This design was run with modified .lib files in place of the original ASAP7 PDK's. Gate delays, capacitances and power were changed (see the excerpt below), so these are not the results of the original ASAP7. The PDK's .lef, .gds and wire RC files are unchanged.

$ cat src/rtl/sound_sequencer.sv
// Priority-arbitrated tune player: edge-detected requests start fixed note sequences,
// timed by a tick prescaler, emitted as 4-bit note codes with a tone-generator enable.
module sound_sequencer #(
    parameter int unsigned TICK_DIV   = 50000,
    parameter int unsigned NOTE_TICKS = 150,
    parameter int unsigned GAP_TICKS  = 30
) (
    input  logic       clk,
    input  logic       resetN,
    input  logic       enable_EXPLOSION_SOUND_START,
    input  logic       enable_LOSER,
    input  logic       enable_ENDGAME_INTRO_1,
    input  logic       mute,
    output logic [3:0] freq_code,
    output logic       sound_en,
    output logic [1:0] tune_id,
    output logic       busy
);

    localparam int unsigned MaxNotes = 6;
    localparam int unsigned NoteW    = $clog2(MaxNotes);
    localparam int unsigned DivW     = $clog2(TICK_DIV > 1 ? TICK_DIV : 2);
    localparam int unsigned TickMax  = NOTE_TICKS > GAP_TICKS ? NOTE_TICKS : GAP_TICKS;
    localparam int unsigned TickW    = $clog2(TickMax > 1 ? TickMax : 2);

    localparam int unsigned GapLastInt = (GAP_TICKS == 0) ? 0 : GAP_TICKS - 1;

    localparam logic [DivW-1:0]  DivLast  = DivW'(TICK_DIV - 1);
    localparam logic [TickW-1:0] NoteLast = TickW'(NOTE_TICKS - 1);
    localparam logic [TickW-1:0] GapLast  = TickW'(GapLastInt);

    typedef enum logic [1:0] {StIdle, StPlay, StGap} state_e;

    state_e           state_q, state_d;
    logic [1:0]       tune_q, tune_d;
    logic [NoteW-1:0] note_q, note_d;
    logic [DivW-1:0]  div_q, div_d;
    logic [TickW-1:0] tick_q, tick_d;
    logic [2:0]       req_q;

    logic [2:0] req;
    logic [2:0] req_edge;
    logic [1:0] new_prio;
    logic       tick_end;

    function automatic logic [3:0] rom_note(input logic [1:0] tune, input logic [NoteW-1:0] idx);
        logic [3:0] n;
        n = 4'd0;
        case (tune)
            2'd1: case (idx)
                3'd0: n = 4'd12;
                3'd1: n = 4'd8;
                3'd2: n = 4'd4;
                default: n = 4'd0;
            endcase
            2'd2: case (idx)
                3'd0: n = 4'd9;
                3'd1: n = 4'd7;
                3'd2: n = 4'd5;
                3'd3: n = 4'd1;
                default: n = 4'd0;
            endcase
            2'd3: case (idx)
                3'd0: n = 4'd1;
                3'd1: n = 4'd3;
                3'd2: n = 4'd5;
                3'd3: n = 4'd8;
                3'd4: n = 4'd10;
                3'd5: n = 4'd12;
                default: n = 4'd0;
            endcase
            default: n = 4'd0;
        endcase
        return n;
    endfunction

    function automatic logic [NoteW-1:0] last_idx(input logic [1:0] tune);
        logic [NoteW-1:0] l;
        case (tune)
            2'd1:    l = 3'd2;
            2'd2:    l = 3'd3;
            2'd3:    l = 3'd5;
            default: l = 3'd0;
        endcase
        return l;
    endfunction

    assign req      = {enable_ENDGAME_INTRO_1, enable_LOSER, enable_EXPLOSION_SOUND_START};
    assign req_edge = req & ~req_q;
    assign tick_end = (div_q == DivLast);

    always_comb begin
        new_prio = 2'd0;
        if (req_edge[2]) begin
            new_prio = 2'd3;
        end else if (req_edge[1]) begin
            new_prio = 2'd2;
        end else if (req_edge[0]) begin
            new_prio = 2'd1;
        end
    end

    always_comb begin
        state_d = state_q;
        tune_d  = tune_q;
        note_d  = note_q;
        div_d   = div_q;
        tick_d  = tick_q;
        // tune_q is 0 in idle, so this one compare covers both start and preemption
        if (new_prio > tune_q) begin
            state_d = StPlay;
            tune_d  = new_prio;
            note_d  = '0;
            div_d   = '0;
            tick_d  = '0;
        end else begin
            case (state_q)
                StPlay: begin
                    if (!tick_end) begin
                        div_d = div_q + 1'b1;
                    end else begin
                        div_d = '0;
                        if (tick_q != NoteLast) begin
                            tick_d = tick_q + 1'b1;
                        end else begin
                            tick_d = '0;
                            if (note_q == last_idx(tune_q)) begin
                                state_d = StIdle;
                                tune_d  = 2'd0;
                                note_d  = '0;
                            end else if (GAP_TICKS == 0) begin
                                note_d = note_q + 1'b1;
                            end else begin
                                state_d = StGap;
                            end
                        end
                    end
                end
                StGap: begin
                    if (!tick_end) begin
                        div_d = div_q + 1'b1;
                    end else begin
                        div_d = '0;
                        if (tick_q != GapLast) begin
                            tick_d = tick_q + 1'b1;
                        end else begin
                            tick_d  = '0;
                            state_d = StPlay;
                            note_d  = note_q + 1'b1;
                        end
                    end
                end
                default: ;
            endcase
        end
    end

    always_ff @(posedge clk or negedge resetN) begin
        if (!resetN) begin
            state_q <= StIdle;
            tune_q  <= 2'd0;
            note_q  <= '0;
            div_q   <= '0;
            tick_q  <= '0;
            req_q   <= 3'b000;
        end else begin
            state_q <= state_d;
            tune_q  <= tune_d;
            note_q  <= note_d;
            div_q   <= div_d;
            tick_q  <= tick_d;
            req_q   <= req;
        end
    end

    always_comb begin
        freq_code = 4'd0;
        sound_en  = 1'b0;
        busy      = (state_q != StIdle);
        tune_id   = tune_q;
        if (state_q == StPlay) begin
            freq_code = rom_note(tune_q, note_q);
            sound_en  = ~mute;
        end
    end

endmodule
$ cat config.mk
export PLATFORM = asap7
export DESIGN_NAME = sound_sequencer
export DESIGN_NICKNAME = d
export VERILOG_FILES = /design/src/rtl/sound_sequencer.sv
export SDC_FILE = /design/constraint.sdc
export NUM_CORES = 1
export LEC_CHECK = 0
export BC_NLDM_LIB_FILES = /design/modified/asap7sc7p5t_AO_RVT_FF_nldm_211120.lib /design/modified/asap7sc7p5t_INVBUF_RVT_FF_nldm_220122.lib /design/modified/asap7sc7p5t_OA_RVT_FF_nldm_211120.lib /design/modified/asap7sc7p5t_SIMPLE_RVT_FF_nldm_211120.lib /design/modified/asap7sc7p5t_SEQ_RVT_FF_nldm_220123.lib
export BUFFER_PORTS_ARGS = -buffer_cell BUFx2_ASAP7_75t_R
export CAP_MARGIN = 10
export CORE_UTILIZATION = 58
export CORNER = BC
export DETAILED_ROUTE_END_ITERATION = 16
export GPL_TIMING_DRIVEN = 0
export PLACE_DENSITY_LB_ADDON = 0.15
export SETUP_SLACK_MARGIN = 20.0
export SYNTH_ARGS = -nofsm -noshare
export SYNTH_HDL_FRONTEND = slang
export SYNTH_SLANG_ARGS = --single-unit
$ cat constraint.sdc
# times in ps, capacitances in fF
create_clock -name clk -period 709 [get_ports clk]
set_input_delay 70.9 -clock clk [delete_from_list [all_inputs] [get_ports clk]]
set_output_delay 70.9 -clock clk [all_outputs]
set_load 5 [all_outputs]
$ cat asap7_excerpts/config.mk
# From asap7/config.mk (excerpt)
# The design's config.mk overrides what is set with ?=.
export DONT_USE_CELLS          = *x1p*_ASAP7* *xp*_ASAP7*
export DONT_USE_CELLS          += SDF* ICG*
export MIN_ROUTING_LAYER       ?= M2
export MIN_CLK_ROUTING_LAYER   ?= M4
export MAX_ROUTING_LAYER       ?= M7
$ cat asap7_excerpts/tech.lef
# From asap7/lef/asap7_tech_1x_201209.lef (excerpt)
LAYER M1
  TYPE ROUTING ;
  DIRECTION VERTICAL ;
  PITCH 0.036 ;
  WIDTH 0.018 ;
END M1
LAYER M2
  TYPE ROUTING ;
  DIRECTION HORIZONTAL ;
  WIDTH 0.018 ;
  PITCH 0.045 0.036 ;
END M2
LAYER M3
  TYPE ROUTING ;
  DIRECTION VERTICAL ;
  PITCH 0.036 ;
  WIDTH 0.018 ;
END M3
LAYER M4
  TYPE ROUTING ;
  DIRECTION HORIZONTAL ;
  PITCH 0.048 ;
  WIDTH 0.024 ;
END M4
LAYER M5
  TYPE ROUTING ;
  DIRECTION VERTICAL ;
  PITCH 0.048 ;
  WIDTH 0.024 ;
END M5
LAYER M6
  TYPE ROUTING ;
  DIRECTION HORIZONTAL ;
  PITCH 0.064 ;
  WIDTH 0.032 ;
END M6
LAYER M7
  TYPE ROUTING ;
  DIRECTION VERTICAL ;
  PITCH 0.064 ;
  WIDTH 0.032 ;
  TYPE ROUTING ;
  DIRECTION VERTICAL ;
END M7
# From asap7/lef/asap7sc7p5t_28_R_1x_220121a.lef (excerpt)
SITE asap7sc7p5t
  CLASS CORE ;
  SIZE 0.054 BY 0.270 ;
END asap7sc7p5t
$ cat asap7_excerpts/setRC.tcl
# From asap7/setRC.tcl (excerpt)
# Resistance in kohm and capacitance in fF, per um of wire. Final timing uses extracted values instead.
set_layer_rc -layer M2 -resistance 4.62311E-02 -capacitance 1.84542E-01
set_layer_rc -layer M3 -resistance 3.63251E-02 -capacitance 1.53955E-01
set_layer_rc -layer M4 -resistance 2.03083E-02 -capacitance 1.89434E-01
set_layer_rc -layer M5 -resistance 1.93005E-02 -capacitance 1.71593E-01
set_layer_rc -layer M6 -resistance 1.18619E-02 -capacitance 1.76146E-01
set_layer_rc -layer M7 -resistance 1.25311E-02 -capacitance 1.47030E-01
set_wire_rc -signal -resistance 3.23151E-02 -capacitance 1.73323E-01
set_wire_rc -clock -resistance 5.13971E-02 -capacitance 1.44549E-01
$ cat asap7_excerpts/modified/cells.lib
/* modified .lib: these are not the original PDK's values */
/* Excerpt of the modified library that the flow read. Cells: for some kinds of gate, the type with
   the most instances after synthesis of the first run. Some cells of the worst setup path after
   layout of the first run are included. Some of that path's arcs have their delay table, with only
   the index points near the path's slews and loads. Of an arc's conditions, only those that set its
   delay on the path are kept. The other tables are samples, cut to their first index points. All
   files have the units and conditions of the first. Other cells, attributes and tables are omitted.
   */
/* /design/modified/asap7sc7p5t_AO_RVT_FF_nldm_211120.lib (modified) */
library (asap7sc7p5t_AO_RVT_FF_nldm_211120) {
  delay_model : table_lookup;
  capacitive_load_unit (1,ff);
  leakage_power_unit : "1pW";
  time_unit : "1ps";
  voltage_unit : "1V";
  nom_voltage : 0.77;
  lu_table_template (delay_template_7x7_x1) {
    variable_1 : input_net_transition;
    variable_2 : total_output_net_capacitance;
  }
  cell (AO21x1_ASAP7_75t_R) {
    area : 0.08748;
    leakage_power () {
      value : 115.641;
    }
    pin (Y) {
      direction : output;
      function : "(A1 * A2) + (B)";
      timing () {
        related_pin : "B";
        timing_sense : positive_unate;
        timing_type : combinational;
        when : "(!A1 * A2)";
        cell_rise (delay_template_7x7_x1) {
          index_1 ("10, 20, 40");
          index_2 ("0.72, 1.44");
          values ( \
            "18.221, 21.4651", \
            "21.4881, 24.7994", \
            "25.8641, 29.1899" \
          );
        }
      }
    }
    pin (A1) {
      direction : input;
      capacitance : 0.76261;
      rise_capacitance : 0.76261;
      fall_capacitance : 0.752264;
    }
    pin (A2) {
      direction : input;
      capacitance : 0.780033;
      rise_capacitance : 0.780033;
      fall_capacitance : 0.779821;
    }
    pin (B) {
      direction : input;
      capacitance : 0.780389;
      rise_capacitance : 0.770986;
      fall_capacitance : 0.780389;
    }
  }
}
/* /design/modified/asap7sc7p5t_INVBUF_RVT_FF_nldm_220122.lib (modified) */
library (asap7sc7p5t_INVBUF_RVT_FF_nldm_211120) {
  lu_table_template (delay_template_7x7_x1) {
    variable_1 : input_net_transition;
    variable_2 : total_output_net_capacitance;
  }
  cell (BUFx2_ASAP7_75t_R) {
    area : 0.0729;
    leakage_power () {
      value : 142.645;
    }
    pin (Y) {
      direction : output;
      function : "A";
      timing () {
        related_pin : "A";
        timing_sense : positive_unate;
        timing_type : combinational;
        cell_rise (delay_template_7x7_x1) {
          index_1 ("5, 10");
          index_2 ("2.88, 5.76");
          values ( \
            "18.9322, 24.0586", \
            "20.8524, 25.9819" \
          );
        }
      }
    }
    pin (A) {
      direction : input;
      capacitance : 0.478945;
      rise_capacitance : 0.478945;
      fall_capacitance : 0.478666;
    }
  }
  cell (INVx1_ASAP7_75t_R) {
    area : 0.04374;
    leakage_power () {
      value : 54.7952;
    }
    pin (Y) {
      direction : output;
      function : "!A";
      timing () {
        related_pin : "A";
        timing_sense : negative_unate;
        timing_type : combinational;
        cell_rise (delay_template_7x7_x1) {
          index_1 ("20, 40, 80");
          index_2 ("1.44, 2.88, 5.76");
          values ( \
            "19.2962, 26.8441, 39.5421", \
            "25.695, 35.806, 51.1164", \
            "34.7196, 48.1979, 68.8095" \
          );
        }
      }
    }
    pin (A) {
      direction : input;
      capacitance : 0.806785;
      rise_capacitance : 0.80674;
      fall_capacitance : 0.806785;
    }
  }
}
/* /design/modified/asap7sc7p5t_OA_RVT_FF_nldm_211120.lib (modified) */
library (asap7sc7p5t_OA_RVT_FF_nldm_211120) {
  lu_table_template (delay_template_7x7_x1) {
    variable_1 : input_net_transition;
    variable_2 : total_output_net_capacitance;
  }
  cell (OA21x2_ASAP7_75t_R) {
    area : 0.10206;
    pin (Y) {
      direction : output;
      function : "(A1 * B) + (A2 * B)";
      timing () {
        related_pin : "A1";
        timing_sense : positive_unate;
        timing_type : combinational;
        cell_rise (delay_template_7x7_x1) {
          index_1 ("5, 10, 20");
          index_2 ("1.44, 2.88, 5.76");
          values ( \
            "16.0957, 18.7, 23.1608", \
            "17.5997, 20.2046, 24.662", \
            "20.4832, 23.0613, 27.5096" \
          );
        }
      }
    }
    pin (A1) {
      direction : input;
      capacitance : 0.674009;
      rise_capacitance : 0.665031;
      fall_capacitance : 0.674009;
    }
    pin (A2) {
      direction : input;
      capacitance : 0.706854;
      rise_capacitance : 0.706854;
      fall_capacitance : 0.706779;
    }
    pin (B) {
      direction : input;
      capacitance : 0.69359;
      rise_capacitance : 0.69359;
      fall_capacitance : 0.685885;
    }
  }
  cell (OAI21x1_ASAP7_75t_R) {
    area : 0.11664;
    leakage_power () {
      value : 128.204;
    }
    pin (Y) {
      direction : output;
      function : "(!A1 * !A2) + (!B)";
    }
    pin (A1) {
      direction : input;
      capacitance : 1.35074;
      rise_capacitance : 1.35074;
      fall_capacitance : 1.33516;
    }
    pin (A2) {
      direction : input;
      capacitance : 1.17602;
      rise_capacitance : 1.17459;
      fall_capacitance : 1.17602;
    }
    pin (B) {
      direction : input;
      capacitance : 1.50299;
      rise_capacitance : 1.50231;
      fall_capacitance : 1.50299;
    }
  }
}
/* /design/modified/asap7sc7p5t_SIMPLE_RVT_FF_nldm_211120.lib (modified) */
library (asap7sc7p5t_SIMPLE_RVT_FF_nldm_250407) {
  lu_table_template (delay_template_7x7) {
    variable_1 : input_net_transition;
    variable_2 : total_output_net_capacitance;
  }
  power_lut_template (power_template_7x7) {
    variable_1 : input_transition_time;
    variable_2 : total_output_net_capacitance;
  }
  cell (AND3x1_ASAP7_75t_R) {
    area : 0.08748;
    cell_leakage_power : 123.161;
    leakage_power () {
      value : 123.161;
    }
    pin (Y) {
      direction : output;
      function : "(A * B * C)";
      timing () {
        related_pin : "C";
        timing_sense : positive_unate;
        timing_type : combinational;
        cell_rise (delay_template_7x7) {
          index_1 ("5, 10, 20, 40, 80");
          index_2 ("0.72, 1.44");
          values ( \
            "25.0162, 28.8195", \
            "25.9938, 29.7903", \
            "27.7438, 31.5529", \
            "30.2654, 34.1809", \
            "34.1706, 38.1883" \
          );
        }
      }
      internal_power () {
        related_pin : "C";
        rise_power (power_template_7x7) {
          index_1 ("5, 10, 20");
          index_2 ("0.72, 1.44, 2.88");
          values ( \
            "0.412822, 0.424033, 0.437562", \
            "0.40065, 0.411739, 0.42531", \
            "0.389356, 0.396611, 0.408699" \
          );
        }
      }
    }
    pin (A) {
      direction : input;
      capacitance : 0.810119;
      rise_capacitance : 0.809003;
      fall_capacitance : 0.810119;
    }
    pin (B) {
      direction : input;
      capacitance : 0.759434;
      rise_capacitance : 0.759434;
      fall_capacitance : 0.745582;
    }
    pin (C) {
      direction : input;
      capacitance : 0.800317;
      rise_capacitance : 0.800317;
      fall_capacitance : 0.785513;
    }
  }
  cell (NAND2x1_ASAP7_75t_R) {
    area : 0.08748;
    cell_leakage_power : 73.753;
    leakage_power () {
      value : 73.753;
    }
    pin (Y) {
      direction : output;
      function : "(!A) + (!B)";
      timing () {
        related_pin : "A";
        timing_sense : negative_unate;
        timing_type : combinational;
        cell_rise (delay_template_7x7) {
          index_1 ("5, 10");
          index_2 ("0.72, 1.44");
          values ( \
            "11.0896, 13.9528", \
            "13.4334, 16.3137" \
          );
        }
      }
    }
    pin (A) {
      direction : input;
      capacitance : 1.19767;
      rise_capacitance : 1.19767;
      fall_capacitance : 1.16029;
    }
    pin (B) {
      direction : input;
      capacitance : 1.19941;
      rise_capacitance : 1.19762;
      fall_capacitance : 1.19941;
    }
  }
  cell (NOR2x1_ASAP7_75t_R) {
    area : 0.08748;
    cell_leakage_power : 69.7268;
    leakage_power () {
      value : 69.7268;
    }
    pin (Y) {
      direction : output;
      function : "(!A * !B)";
      timing () {
        related_pin : "A";
        timing_sense : negative_unate;
        timing_type : combinational;
        cell_rise (delay_template_7x7) {
          index_1 ("5, 10, 20");
          index_2 ("0.72, 1.44");
          values ( \
            "6.6585, 8.51233", \
            "7.85451, 9.76751", \
            "9.39535, 11.6762" \
          );
        }
      }
    }
    pin (A) {
      direction : input;
      capacitance : 1.04586;
      rise_capacitance : 1.01064;
      fall_capacitance : 1.04586;
    }
    pin (B) {
      direction : input;
      capacitance : 1.06002;
      rise_capacitance : 1.06002;
      fall_capacitance : 1.05814;
    }
  }
  cell (OR3x1_ASAP7_75t_R) {
    area : 0.08748;
    cell_leakage_power : 81.5435;
    leakage_power () {
      value : 81.5435;
    }
    pin (Y) {
      direction : output;
      function : "(A) + (B) + (C)";
      timing () {
        related_pin : "A";
        timing_sense : positive_unate;
        timing_type : combinational;
        cell_rise (delay_template_7x7) {
          index_1 ("5, 10, 20");
          index_2 ("0.72, 1.44, 2.88");
          values ( \
            "11.9826, 14.4793, 19.159", \
            "13.6706, 16.1705, 20.8591", \
            "15.9763, 18.5122, 23.265" \
          );
        }
      }
      internal_power () {
        related_pin : "C";
        rise_power (power_template_7x7) {
          index_1 ("5, 10");
          index_2 ("0.72, 1.44");
          values ( \
            "0.477912, 0.493552", \
            "0.466014, 0.478451" \
          );
        }
      }
    }
    pin (A) {
      direction : input;
      capacitance : 0.588326;
      rise_capacitance : 0.588326;
      fall_capacitance : 0.58722;
    }
    pin (B) {
      direction : input;
      capacitance : 0.551868;
      rise_capacitance : 0.541314;
      fall_capacitance : 0.551868;
    }
    pin (C) {
      direction : input;
      capacitance : 0.581641;
      rise_capacitance : 0.569847;
      fall_capacitance : 0.581641;
    }
  }
  cell (TIEHIx1_ASAP7_75t_R) {
    area : 0.04374;
    cell_leakage_power : 1.65186;
    leakage_power () {
      value : 1.65186;
    }
    pin (H) {
      direction : output;
      function : "1";
    }
  }
  cell (XNOR2x2_ASAP7_75t_R) {
    area : 0.16038;
    cell_leakage_power : 234.635;
    leakage_power () {
      value : 234.635;
    }
    pin (Y) {
      direction : output;
      function : "(A * B) + (!A * !B)";
      timing () {
        related_pin : "A";
        timing_sense : non_unate;
        timing_type : combinational;
        cell_rise (delay_template_7x7) {
          index_1 ("5, 10");
          index_2 ("1.44, 2.88, 5.76");
          values ( \
            "19.6985, 21.8526, 25.7198", \
            "20.7962, 22.9553, 26.8187" \
          );
        }
      }
    }
    pin (A) {
      direction : input;
      capacitance : 1.0606;
      rise_capacitance : 1.05431;
      fall_capacitance : 1.0606;
    }
    pin (B) {
      direction : input;
      capacitance : 0.994053;
      rise_capacitance : 0.994053;
      fall_capacitance : 0.899853;
    }
  }
}
/* /design/modified/asap7sc7p5t_SEQ_RVT_FF_nldm_220123.lib (modified) */
library (asap7sc7p5t_SEQ_RVT_FF_nldm_220123) {
  lu_table_template (delay_template_7x7) {
    variable_1 : input_net_transition;
    variable_2 : total_output_net_capacitance;
  }
  power_lut_template (passive_power_template_7x1) {
    variable_1 : input_transition_time;
  }
  cell (DFFASRHQNx1_ASAP7_75t_R) {
    area : 0.37908;
    leakage_power () {
      value : 255.499;
    }
    pin (QN) {
      direction : output;
      function : "IQN";
      timing () {
        related_pin : "CLK";
        timing_sense : non_unate;
        timing_type : rising_edge;
        cell_fall (delay_template_7x7) {
          index_1 ("20, 40, 80");
          index_2 ("1.44, 2.88");
          values ( \
            "49.699, 56.72", \
            "54.302, 61.3127", \
            "60.4161, 67.4308" \
          );
        }
      }
    }
    pin (CLK) {
      direction : input;
      capacitance : 0.49812;
      rise_capacitance : 0.49812;
      fall_capacitance : 0.497928;
      internal_power () {
        when : "(!D * !RESETN * !SETN * !QN)";
        rise_power (passive_power_template_7x1) {
          index_1 ("5, 10");
          values ( \
            "0.357915, 0.352736" \
          );
        }
      }
    }
    pin (D) {
      direction : input;
      capacitance : 0.617195;
      rise_capacitance : 0.617195;
      fall_capacitance : 0.614306;
    }
    pin (RESETN) {
      direction : input;
      capacitance : 0.79488;
      rise_capacitance : 0.79488;
      fall_capacitance : 0.7923;
    }
    pin (SETN) {
      direction : input;
      capacitance : 1.15282;
      rise_capacitance : 1.15049;
      fall_capacitance : 1.15282;
    }
    ff (IQN,IQNN) {
      clear : "!SETN";
      clocked_on : "CLK";
      next_state : "!D";
      preset : "!RESETN";
    }
  }
}
The following results are with the modified .lib, not the original.
Cells and area after synthesis of the first run, for the excerpt's cell types
{"cell": "DFFASRHQNx1", "count": 34, "area_um2": 12.889}
{"cell": "INVx1", "count": 23, "area_um2": 1.006}
{"cell": "AND3x1", "count": 21, "area_um2": 1.837}
{"cell": "OR3x1", "count": 17, "area_um2": 1.487}
{"cell": "AO21x1", "count": 14, "area_um2": 1.225}
{"cell": "BUFx2", "count": 10, "area_um2": 0.729}
{"cell": "OAI21x1", "count": 8, "area_um2": 0.933}
{"cell": "NAND2x1", "count": 8, "area_um2": 0.700}
{"cell": "XNOR2x2", "count": 7, "area_um2": 1.123}
{"cell": "NOR2x1", "count": 6, "area_um2": 0.525}
{"cell": "OA21x2", "count": 4, "area_um2": 0.408}
{"cell": "TIEHIx1", "count": 1, "area_um2": 0.044}
{"cell": "types not in the excerpt (27)", "count": 74, "area_um2": 8.384}
{"cell": "total", "count": 227, "area_um2": 31.289}

Worst setup path after layout of the first run, arc by arc
Extracted parasitics: loads include the wires, and delays are computed at the effective capacitance, not at the whole load.
{"block": "layout_launch", "path_kind": "register -> output", "launch_clock_arrival_ps": 46.3}
{"cell": "DFFASRHQNx1", "pins": "CLK->QN", "edge_in_out": "rise->fall", "wire_delay_in_ps": 0.0, "input_transition_ps": 29.8, "fanout": 3, "load_fF": 2.67, "arc_delay_ps": 57.8, "t_out_ps": 104.1}
{"cell": "BUFx2", "pins": "A->Y", "edge_in_out": "fall->fall", "wire_delay_in_ps": 0.2, "input_transition_ps": 29.0, "fanout": 10, "load_fF": 9.20, "arc_delay_ps": 37.6, "t_out_ps": 141.9}
{"cell": "INVx1", "pins": "A->Y", "edge_in_out": "fall->rise", "wire_delay_in_ps": 1.4, "input_transition_ps": 34.9, "fanout": 5, "load_fF": 4.45, "arc_delay_ps": 41.4, "t_out_ps": 184.7}
{"cell": "AND3x1", "pins": "C->Y", "edge_in_out": "rise->rise", "wire_delay_in_ps": 0.2, "input_transition_ps": 57.6, "fanout": 1, "load_fF": 0.82, "arc_delay_ps": 32.5, "t_out_ps": 217.4}
{"cell": "AO21x1", "pins": "B->Y", "edge_in_out": "rise->rise", "wire_delay_in_ps": 0.0, "input_transition_ps": 14.9, "fanout": 1, "load_fF": 0.85, "arc_delay_ps": 20.4, "t_out_ps": 237.9}
{"cell": "AND3x1", "pins": "C->Y", "edge_in_out": "rise->rise", "wire_delay_in_ps": 0.0, "input_transition_ps": 14.3, "fanout": 1, "load_fF": 0.71, "arc_delay_ps": 26.7, "t_out_ps": 264.6}
{"cell": "OA21x2", "pins": "A1->Y", "edge_in_out": "rise->rise", "wire_delay_in_ps": 0.0, "input_transition_ps": 14.3, "fanout": 1, "load_fF": 0.58, "arc_delay_ps": 17.3, "t_out_ps": 281.9}
{"cell": "BUFx2", "pins": "A->Y", "edge_in_out": "rise->rise", "wire_delay_in_ps": 0.0, "input_transition_ps": 6.5, "fanout": 1, "load_fF": 5.14, "arc_delay_ps": 23.3, "t_out_ps": 305.2}
{"block": "layout_capture", "arrival_time_ps": 305.6, "required_time_ps": 638.1, "setup_slack_ps": 332.5}

The following results are with the modified .lib, not the original.
==> run summary, run 1 <==
CTS Sinks: 34
core area: 51.2 sq um
wire length on M3: 265 microns
layout cell share with drive strength beyond 1: 29.3%
routability cong.: 0.542
Nets: 286
M2 wire length: 201 microns
Net Sw Frac: 40.3%
DRC Markers: 0
ranking of synthesized cells by area: DFFASRHQNx1 (41%), AND3x1 (5.9%), AND2x2 (5.0%)
reg2reg start: div_q[0]$_DFFE_PN0P_
Initial Utilization: 61.1%
worst min-delay path startpoint: enable_LOSER
Async SR Flop Fraction: 100%
Logic pwr share: 55.7%
CP arrival: 306 ps
RSZ-0062 raised after global routing: no
min-delay worst type: in -> reg
CP Class: reg -> out
global route overflow: 0
per-cell routed wire length: 1.59 microns
Clock Latency Late Sink: 47 ps
leakage power: 0.0274 uW
CP Launch Type: flop
main combinational cell family by area after synthesis: simple AND/OR/NAND/NOR gates
post-synthesis cell area: 31.3 sq um
CTS buffer count: 5
via count: 2,281
Final Core Density: 70.3%
Pwr per Cell Area: 7900 nW/um^2
IO Port Bufs: 13
Ant. Diodes: 0
post-CTS sizing: 0
Max FO, Critical Path: 10
CTS hold repair buffers: 0
clock network fraction of design power: 19.0%
largest net degree at the start of global routing: 35
CP endpoint kind: output pin
Die W: 9.34 microns
# IOs: 14
Root Driver: BUFx2
Fmax: 2.66 GHz
H-tree Lvls: 2
critical path launch point: note_q[0]$_DFFE_PN0P_
crit share post-route: 53.1%
most frequent cell after synthesis: DFFASRHQNx1
register area share after synthesis: 41.2%
maxcap violations: 0
Slew HR: 57.3%
clk buf depth: 2
Compound-Gate Fraction of Synth Area: 17.4%
Synth-to-Final Area Change: 15.1%
vias in the first global route: 1,990
Flop pwr share: 25.3%
Yosys cell types: 39
Simple-Gate Fraction of Synth Area: 28.1%
Fin. Hold Viols: 0
adder-cell share of the synthesized area: 0%
Synth top area share: 41.2%
internal power: 170 uW
Critical Path RT: 638 ps
outcome: completed
commonest cells in the synthesized netlist: DFFASRHQNx1 (34), INVx1 (23), AND3x1 (21), AND2x2 (18), OR3x1 (17)
Fin Setup TNS: 0 ps
Seq cells post-synth: 34
Min Clock Period, post-route: 377 ps
Main synth FF type: DFFASRHQNx1
P_sw: 115 uW
row count: 26
first-pass GRT wire length: 880 microns
Post-DP HPWL: 376 microns
XOR/XNOR share of the synthesized area: 6.20%
post-route ant nets: 0
worst vdd ir: 0.00191 V
Via density: 6.87
worst-margin pin slew: 137 ps
Syn. warnings: 1
die area: 87.3 sq um
final setup skew: 3.96 ps
total routed wirelength: 527 microns
area leader, netlist: DFFASRHQNx1
post-synthesis cell count: 227
Final setup viols: 0
Die H: 9.34 microns
1st-iter DRT viols: 28
CTS tree: built
GR Util All Layers: 7.70%
Avg Cell Area, Syn: 0.138 sq um
fin. max-slew vios: 0
drt first pass iters: 3
routed wl M4: 48 microns
Post-CTS Setup Bufs: 0
clk slew on worst S/H paths: 30 ps
[routing by layer]
metal	track usage [%]	share of wire (%)
M7	0	0
M6	0	0
M5	2.01	2.1
M4	2.06	9.1
M3	15.4	50
M2	18.1	38
[worst paths after layout]
kind,to,slack (ps),cells after the start
max,freq_code[2],332,7
min,req_q[1]$_DFF_PN0_,24,1
max reg2reg,tick_q[2]$_DFFE_PN0P_,374,7
min reg2reg,div_q[15]$_DFFE_PN0P_,48,1
max in group asynchronous,div_q[14]$_DFFE_PN0P_,637,1
min in group asynchronous,tick_q[4]$_DFFE_PN0P_,46,1
[logic make-up after synthesis]
logic type,after synthesis
simple gates,95
compound gates,47
buf+inv,38
flops,34
xor+xnor,12
other cells,1
[power by group through the flow]
stage | Combinational (uW) | Clock, uW | Sequential (uW)
CTS | 158 | 54.1 | 72.1
global placement | 157 | 0 | 73.6
finish | 158 | 54.0 | 72.1
detailed placement | 158 | 0 | 73.9
floorplan | 140 | 0 | 73.1
global route | 164 | 56.2 | 72.8
[worst max-delay path, stage by stage, from the launching register on]
cell and delay (ps):
DFFASRHQNx1 58, BUFx2 38, INVx1 41, AND3x1 33, AO21x1 20, AND3x1 27
OA21x2 17, BUFx2 23
[sequential cells by signal, indices dropped and copies added, names as in the netlist]
signal and flops:
div_q 16, note_q 3, tick_q 8, tune_id 2
req_q 3, state_q 2
[through the flow]
step	hold WS [ps]	area (sq um)	std cells	setup slack, ps	total power, uW
finish	23.9	36.0	332	332	284
global route	20.5	36.0	332	323	293
CTS	23.0	36.0	332	333	285
detailed placement	47.7	35.2	325	347	232
global placement	47.5	35.2	325	348	231
floorplan	45.4	32.7	260	385	213
[placed cells by master, fill, tap and decap left out, types with 2 or more instances in the layout]
| master | Yosys | final |
|---|---|---|
| AND4x1 | 4 | 4 |
| OA211x2 | 4 | 4 |
| XNOR2x2 | 7 | 7 |
| TIEHIx1 | 1 | 34 |
| OR3x1 | 17 | 17 |
| BUFx2 | 10 | 28 |
| OR4x1 | 8 | 8 |
| OR2x2 | 4 | 4 |
| BUFx3 | 3 | 3 |
| INVx1 | 23 | 23 |
| AO21x1 | 14 | 14 |
| XOR2x2 | 4 | 4 |
| AO32x1 | 3 | 3 |
| AND3x1 | 21 | 21 |
| AND5x1 | 2 | 2 |
| OAI21x1 | 8 | 8 |
| DFFASRHQNx1 | 34 | 34 |
| NAND2x1 | 8 | 8 |
| AND2x2 | 18 | 18 |
| AOI21x1 | 4 | 4 |
| OR5x1 | 3 | 3 |
| OA21x2 | 4 | 4 |
| NOR2x1 | 6 | 6 |
| AO221x1 | 2 | 2 |
[final cells by class]
cell class                 instances  area [sq um]
buffer                            14          1.11
clock buffer                       7         0.802
fill                             297          15.2
inverter                          24          1.06
multi-input combinational        154          16.2
sequential                        34          12.9
tap                               52          1.52
tie                               34          1.49
timing repair buffer              13         0.948
(Power assumes the default switching activity.)
==> run 2: changes to the inputs <==
- CORE_UTILIZATION: 58 -> 55
- clock period: 709 -> 320 ps (I/O delays scaled with it)
The following results are with the modified .lib, not the original.
==> run 2 against run 1 <==
Die area is 4.3% higher. Power is 130% higher. Cell count is 7.5% higher. Largest cell class unchanged. First-iteration DRC count is 82% higher. Non-clock buffer count is 22 higher.
==> run summary, run 2 (same netlist as run 1, synthesis figures left out) <==
Post-DP HPWL: 367 microns (was 376 microns)
routability cong.: 0.546 (was 0.542)
largest register by flop count: div_q (unchanged)
fin. max-slew vios: 0 (unchanged)
Clock Latency Late Sink: 48 ps (was 47 ps)
RSZ-0062 raised after global routing: yes (was no)
crit share post-route: 93.8%
Placed Cells: 327 (was 325)
leakage power: 0.0313 uW (was 0.0274 uW)
total routed wirelength: 537 microns (was 527 microns)
Placed Instance Area: 35.3 sq um (was 35.2 sq um)
largest net degree at the start of global routing: 35 (unchanged)
Fin. Hold Viols: 0 (unchanged)
M2 wire length: 210 microns (was 201 microns)
kind of cell adding the most delay to the critical path: buffers and inverters (unchanged)
CP Class: reg -> out (unchanged)
global route overflow: 0 (unchanged)
CP Cell Sequence: BUFx4f -> INVx3 -> AND3x1 -> AO21x1 -> AND3x1 -> OA21x2 -> BUFx2 (was BUFx2 -> INVx1 -> AND3x1 -> AO21x1 -> AND3x1 -> OA21x2 -> BUFx2)
CP Buf/Inv Count: 3 (unchanged)
Root Driver: BUFx2 (unchanged)
maxcap violations: 0 (unchanged)
Via density: 6.45 (was 6.87)
1st-iter DRT viols: 51 (was 28)
clk buf depth: 2 (unchanged)
CTS tree: built (unchanged)
H-tree Lvls: 2 (unchanged)
die area: 91.0 sq um (was 87.3 sq um)
Place WS: -0.831 ps (was 347 ps)
outcome: completed (unchanged)
biggest regs: div_q: 16 flops, tick_q: 8 flops (unchanged)
min-delay worst type: in -> async (was in -> reg)
Worst Slack Setup Final: 19.8 ps (was 332 ps)
wire length on M3: 266 microns (was 265 microns)
Final setup viols: 0 (unchanged)
# IOs: 14 (unchanged)
footprint of the multi-input gates: 16.2 sq um (about the same)
CP Launch Type: flop (unchanged)
first-pass GRT wire length: 884 microns (was 880 microns)
Slowest-stage cell, CP: DFFASRHQNx1 (unchanged)
design area: 38.0 sq um (was 36.0 sq um)
routed wl M4: 50 microns (was 48 microns)
Min Clock Period, post-route: 300 ps
CTS buffer count: 5 (unchanged)
Fin Setup TNS: 0 ps (unchanged)
post-route non-filler standard cell count: 357 (was 332)
Die H: 9.54 microns (was 9.34 microns)
IO Port Bufs: 13 (unchanged)
row count: 27 (was 26)
Ant. Diodes: 0 (unchanged)
Pwr per Cell Area: 16,900 nW/um^2 (was 7900 nW/um^2)
Slew HR: 58.5% (was 57.3%)
Initial Utilization: 57.2% (was 61.1%)
crit-path max cell delay: 53 ps (was 58 ps)
layout cell share with drive strength beyond 1: 36.3% (was 29.3%)
core area: 54.7 sq um (was 51.2 sq um)
max FFs per register: 16 (unchanged)
most frequent cells in the layout: DFFASRHQNx1 (34), TIEHIx1 (34), BUFx2 (29), BUFx3 (22), AND3x1 (21) (was DFFASRHQNx1 (34), TIEHIx1 (34), BUFx2 (28), INVx1 (23), AND3x1 (21))
worst vdd ir: 0.00427 V (was 0.00191 V)
CP endpoint kind: output pin (unchanged)
CTS Sinks: 34 (unchanged)
clk slew on worst S/H paths: 33 ps (was 30 ps)
Critical Path RT: 288 ps (was 638 ps)
Max FO, Critical Path: 10 (unchanged)
via count: 2,303 (was 2,281)
final setup skew: 4.71 ps (was 3.96 ps)
Nets: 308 (was 286)
Synth-to-Final Area Change: 21.4% (was 15.1%)
most used cell, CP: AND3x1
hold_ws: 4.51 ps (was 23.9 ps)
DRC Markers: 0 (unchanged)
Reg area: 12.9 sq um (unchanged)
fillers: 297 (unchanged)
GR Util All Layers: 7.54% (was 7.70%)
worst-margin pin slew: 133 ps (was 137 ps)
CP arrival: 268 ps (was 306 ps)
drt first pass iters: 4 (was 3)
Fmax: 3.33 GHz
post-route ant nets: 0 (unchanged)
vias in the first global route: 1,958 (was 1,990)
per-cell routed wire length: 1.50 microns (was 1.59 microns)
Die W: 9.54 microns (was 9.34 microns)
==> run 2: cell count changes in the layout (fill, tap and decap cells not counted), moves of 2 or more <==
cell / delta
BUFx3: +19
INVx1: -4
INVx2: +3
BUFx6f: +2
INVx3: +2
==> run 2: worst reg2reg max path, delay by kind of cell (launching register included) <==
family,cells,stage delay [ps]
buf+inv,1,26
simple gates,5,169
compound gates,1,41
flops,1,53
==> run 2: final timing paths <==
path | end | slack (ps) | depth (start not counted) | startpoint
max | freq_code[2] | 20 | 7 | note_q[0]$_DFFE_PN0P_
min | tick_q[0]$_DFFE_PN0P_ | 5 | 1 | resetN
max reg2reg | div_q[6]$_DFFE_PN0P_ | 29 | 7 | div_q[0]$_DFFE_PN0P_
min reg2reg | div_q[15]$_DFFE_PN0P_ | 47 | 1 | div_q[15]$_DFFE_PN0P_
max in group asynchronous | div_q[12]$_DFFE_PN0P_ | 287 | 1 | resetN
min in group clk | req_q[1]$_DFF_PN0_ | 16 | 3 | enable_LOSER
==> run 2: layout make-up <==
type	count	share of cell area [%]
Buffer	14	3.26
Clock buffer	6	1.23
Clock inverter	2	0.384
Inverter	24	3.03
Multi-Input combinational cell	154	42.6
Sequential cell	34	33.9
Tap cell	54	4.14
Tie cell	34	3.91
Timing Repair Buffer	35	7.48
==> run 2: metal layers <==
metal / vias to the layer above / global-route usage (%) / part of all wire, %
M3: 121 / 14.6 / 50
M4: 11 / 1.98 / 9.3
M6: 0 / 0 / 0
M1: 908 / - / -
M5: 0 / 2.02 / 1.9
M2: 1263 / 18.2 / 39
M7: - / 0 / 0
==> run 2: timing repair <==
item | in CTS | in global routing
endpoints found under the hold margin | 3 | 0
setup buffers | 8 | 8
setup endpoints to repair | 19 | 9
pin swaps | 1 | 1
hold buffers | 6 | 0
gates resized for setup | 7 | 6
==> run 2: where the power goes <==
group	internal (uW)	leakage, uW	switching [uW]
Combinational	192	0.0259	199
Clock	38.5	0.000646	57.2
Sequential	145	0.00479	9.22
Total	376	0.0313	266
==> run 2: metrics by stage <==
stage | util [%] | power, uW
finish | 69.4 | 641
detailed placement | 64.5 | 515
global placement | 64.5 | 513
floorplan | - | 472
CTS | 67.9 | 634
global route | 69.4 | 660
==> run 3: changes to the inputs <==
- RECOVER_POWER: default -> 50
The following results are with the modified .lib, not the original.
==> run 3 against run 2 <==
Clock power about the same. Global-route usage unchanged. Power about the same. Via count about the same. Clock skew unchanged.
==> run summary, run 3 (same netlist as run 1, synthesis figures left out) <==
outcome: completed (unchanged)
P_sw: 266 uW (about the same)
reg2reg setup slack: 29 ps (about the same)
CP arrival: 273 ps (was 268 ps)
worst vdd ir: 0.00427 V (about the same)
row count: 27 (unchanged)
kind of cell adding the most delay to the critical path: simple AND/OR/NAND/NOR gates (was buffers and inverters)
Synth-to-Final Area Change: 21.2% (was 21.4%)
Clock Latency Late Sink: 48 ps (about the same)
Fin. Hold Viols: 0 (unchanged)
worst-margin pin slew: 133 ps (unchanged)
FF-to-FF End: div_q[6]$_DFFE_PN0P_ (unchanged)
1st-iter DRT viols: 51 (unchanged)
post-route ant nets: 0 (unchanged)
layout cell share with drive strength beyond 1: 36.3% (unchanged)
Place WS: -0.831 ps (unchanged)
Via density: 6.46 (was 6.45)
Net Sw Frac: 41.4% (about the same)
first-pass GRT wire length: 884 microns (unchanged)
Ant. Diodes: 0 (unchanged)
total routed wirelength: 537 microns (unchanged)
crit-path max cell delay: 50 ps (was 53 ps)
maxcap violations: 0 (unchanged)
largest register by flop count: div_q (unchanged)
routability cong.: 0.546 (unchanged)
Final Core Density: 69.3% (was 69.4%)
reg2reg start: div_q[0]$_DFFE_PN0P_ (unchanged)
CTS buffer count: 5 (unchanged)
H-tree Lvls: 2 (unchanged)
max FFs per register: 16 (unchanged)
CP Class: reg -> out (unchanged)
hold_ws: 4.51 ps (unchanged)
drt first pass iters: 4 (unchanged)
Logic pwr share: 61.1% (about the same)
Tot Pwr: 641 uW (about the same)
footprint of the multi-input gates: 16.2 sq um (unchanged)
core area: 54.7 sq um (unchanged)
Nets: 308 (unchanged)
most frequent cells in the layout: DFFASRHQNx1 (34), TIEHIx1 (34), BUFx2 (30), BUFx3 (22), AND3x1 (21) (was DFFASRHQNx1 (34), TIEHIx1 (34), BUFx2 (29), BUFx3 (22), AND3x1 (21))
CTS Sinks: 34 (unchanged)
clk buf depth: 2 (unchanged)
min-delay worst type: in -> async (unchanged)
crit share post-route: 95.2% (was 93.8%)
Pwr per Cell Area: 16,900 nW/um^2 (about the same)
Die W: 9.54 microns (unchanged)
Flop pwr share: 24.0% (about the same)
CP Cell Sequence: BUFx2 -> NOR2x1 -> AND3x1 -> AO21x1 -> AO21x1 -> AND2x2 -> BUFx2 (was BUFx4f -> INVx3 -> AND3x1 -> AO21x1 -> AND3x1 -> OA21x2 -> BUFx2)
CP endpoint kind: output pin (unchanged)
die area: 91.0 sq um (unchanged)
clk slew on worst S/H paths: 33 ps (about the same)
DRC Markers: 0 (unchanged)
IO Port Bufs: 13 (unchanged)
CP Launch Type: flop (unchanged)
GR Util All Layers: 7.54% (unchanged)
vias in the first global route: 1,958 (unchanged)
CP Buf/Inv Count: 2 (was 3)
internal power: 376 uW (about the same)
fillers: 298 (was 297)
via count: 2,305 (was 2,303)
RSZ-0062 raised after global routing: yes (unchanged)
global route overflow: 0 (unchanged)
largest net degree at the start of global routing: 35 (unchanged)
per-cell routed wire length: 1.50 microns (unchanged)
Worst Slack Setup Final: 15.4 ps (was 19.8 ps)
CTS tree: built (unchanged)
clock network fraction of design power: 14.9% (about the same)
Critical Path RT: 288 ps (about the same)
Slew HR: 58.5% (unchanged)
Die H: 9.54 microns (unchanged)
Reg area: 12.9 sq um (unchanged)
Worst R2R Path Depth: 7 (unchanged)
Root Driver: BUFx2 (unchanged)
biggest regs: div_q: 16 flops, tick_q: 8 flops (unchanged)
Post-DP HPWL: 367 microns (unchanged)
Final setup viols: 0 (unchanged)
# IOs: 14 (unchanged)
Min Clock Period, post-route: 305 ps (was 300 ps)
fin. max-slew vios: 0 (unchanged)
Initial Utilization: 57.2% (unchanged)
Max FO, Critical Path: 7 (was 10)
Slowest-stage cell, CP: DFFASRHQNx1 (unchanged)
leakage power: 0.0311 uW (was 0.0313 uW)
Fmax: 3.28 GHz (was 3.33 GHz)
final setup skew: 4.71 ps (unchanged)
-- run 3: cell count changes in the layout (fill, tap and decap cells not counted) --
cell | previous run | this run
BUFx6f | 2 | 1
BUFx2 | 29 | 30
-- run 3: routing by layer --
layer / track usage, % / vias to the layer above / wire length [microns]
M6: 0 / 0 / 0
M4: 1.98 / 11 / 50
M1: - / 908 / -
M3: 14.6 / 121 / 266
M2: 18.2 / 1265 / 210
M7: 0 / - / 0
M5: 2.02 / 0 / 10
-- run 3: power groups by stage --
stage / clock [uW] / combinational, uW / sequential (uW)
6_report: 95.7 / 392 / 154
5_1_grt: 101 / 404 / 155
4_1_cts: 96.5 / 384 / 153
3_5_place_dp: 0 / 351 / 164
3_3_place_gp: 0 / 350 / 163
2_1_floorplan: 0 / 310 / 162
-- run 3: worst reg2reg max path, delay by kind of cell, from the launching register on --
kind,cells,stage delay [ps]
buf+inv,1,26
simple gates,5,169
compound gates,1,41
flops,1,53
-- run 3: how the worst max path moves through the flow --
stage	start	endpoint	slack, ps	cells after the start
after floorplan	req_q[1]$_DFF_PN0_	div_q[13]$_DFFE_PN0P_	17	6
after global placement	req_q[1]$_DFF_PN0_	div_q[13]$_DFFE_PN0P_	-2	6
after detailed placement	enable_ENDGAME_INTRO_1	div_q[13]$_DFFE_PN0P_	-0.8	7
after CTS	note_q[0]$_DFFE_PN0P_	freq_code[2]	19	7
after global routing	tune_id[1]$_DFFE_PN0P_	freq_code[3]	8	7
final	tune_id[1]$_DFFE_PN0P_	freq_code[3]	15	7
-- run 3: stage by stage --
| step | cell area (sq um) | TNS (ps) | instances |
|---|---|---|---|
| after floorplan | 32.7 | 0 | 260 |
| after global placement | 35.3 | -1.52 | 327 |
| after detailed placement | 35.3 | -0.831 | 327 |
| after CTS | 37.1 | 0 | 349 |
| after global routing | 37.9 | 0 | 357 |
| final | 37.9 | 0 | 357 |
-- run 3: layout make-up --
| cell class | instances | share of cell area, % |
|---|---|---|
| Clock buffer | 6 | 1.23 |
| Buffer | 14 | 3.08 |
| Inverter | 24 | 3.04 |
| Clock inverter | 2 | 0.384 |
| Tap cell | 54 | 4.15 |
| Tie cell | 34 | 3.92 |
| Multi-Input combinational cell | 154 | 42.7 |
| Sequential cell | 34 | 34.0 |
| Timing Repair Buffer | 35 | 7.50 |
-- run 3: what timing repair did --
item                                   in CTS  in global routing
setup endpoints to repair                  19                  9
hold buffers                                6                  0
setup buffers                               8                  8
pin swaps                                   1                  1
resized for setup                           7                  6
endpoints found under the hold margin       3                  0
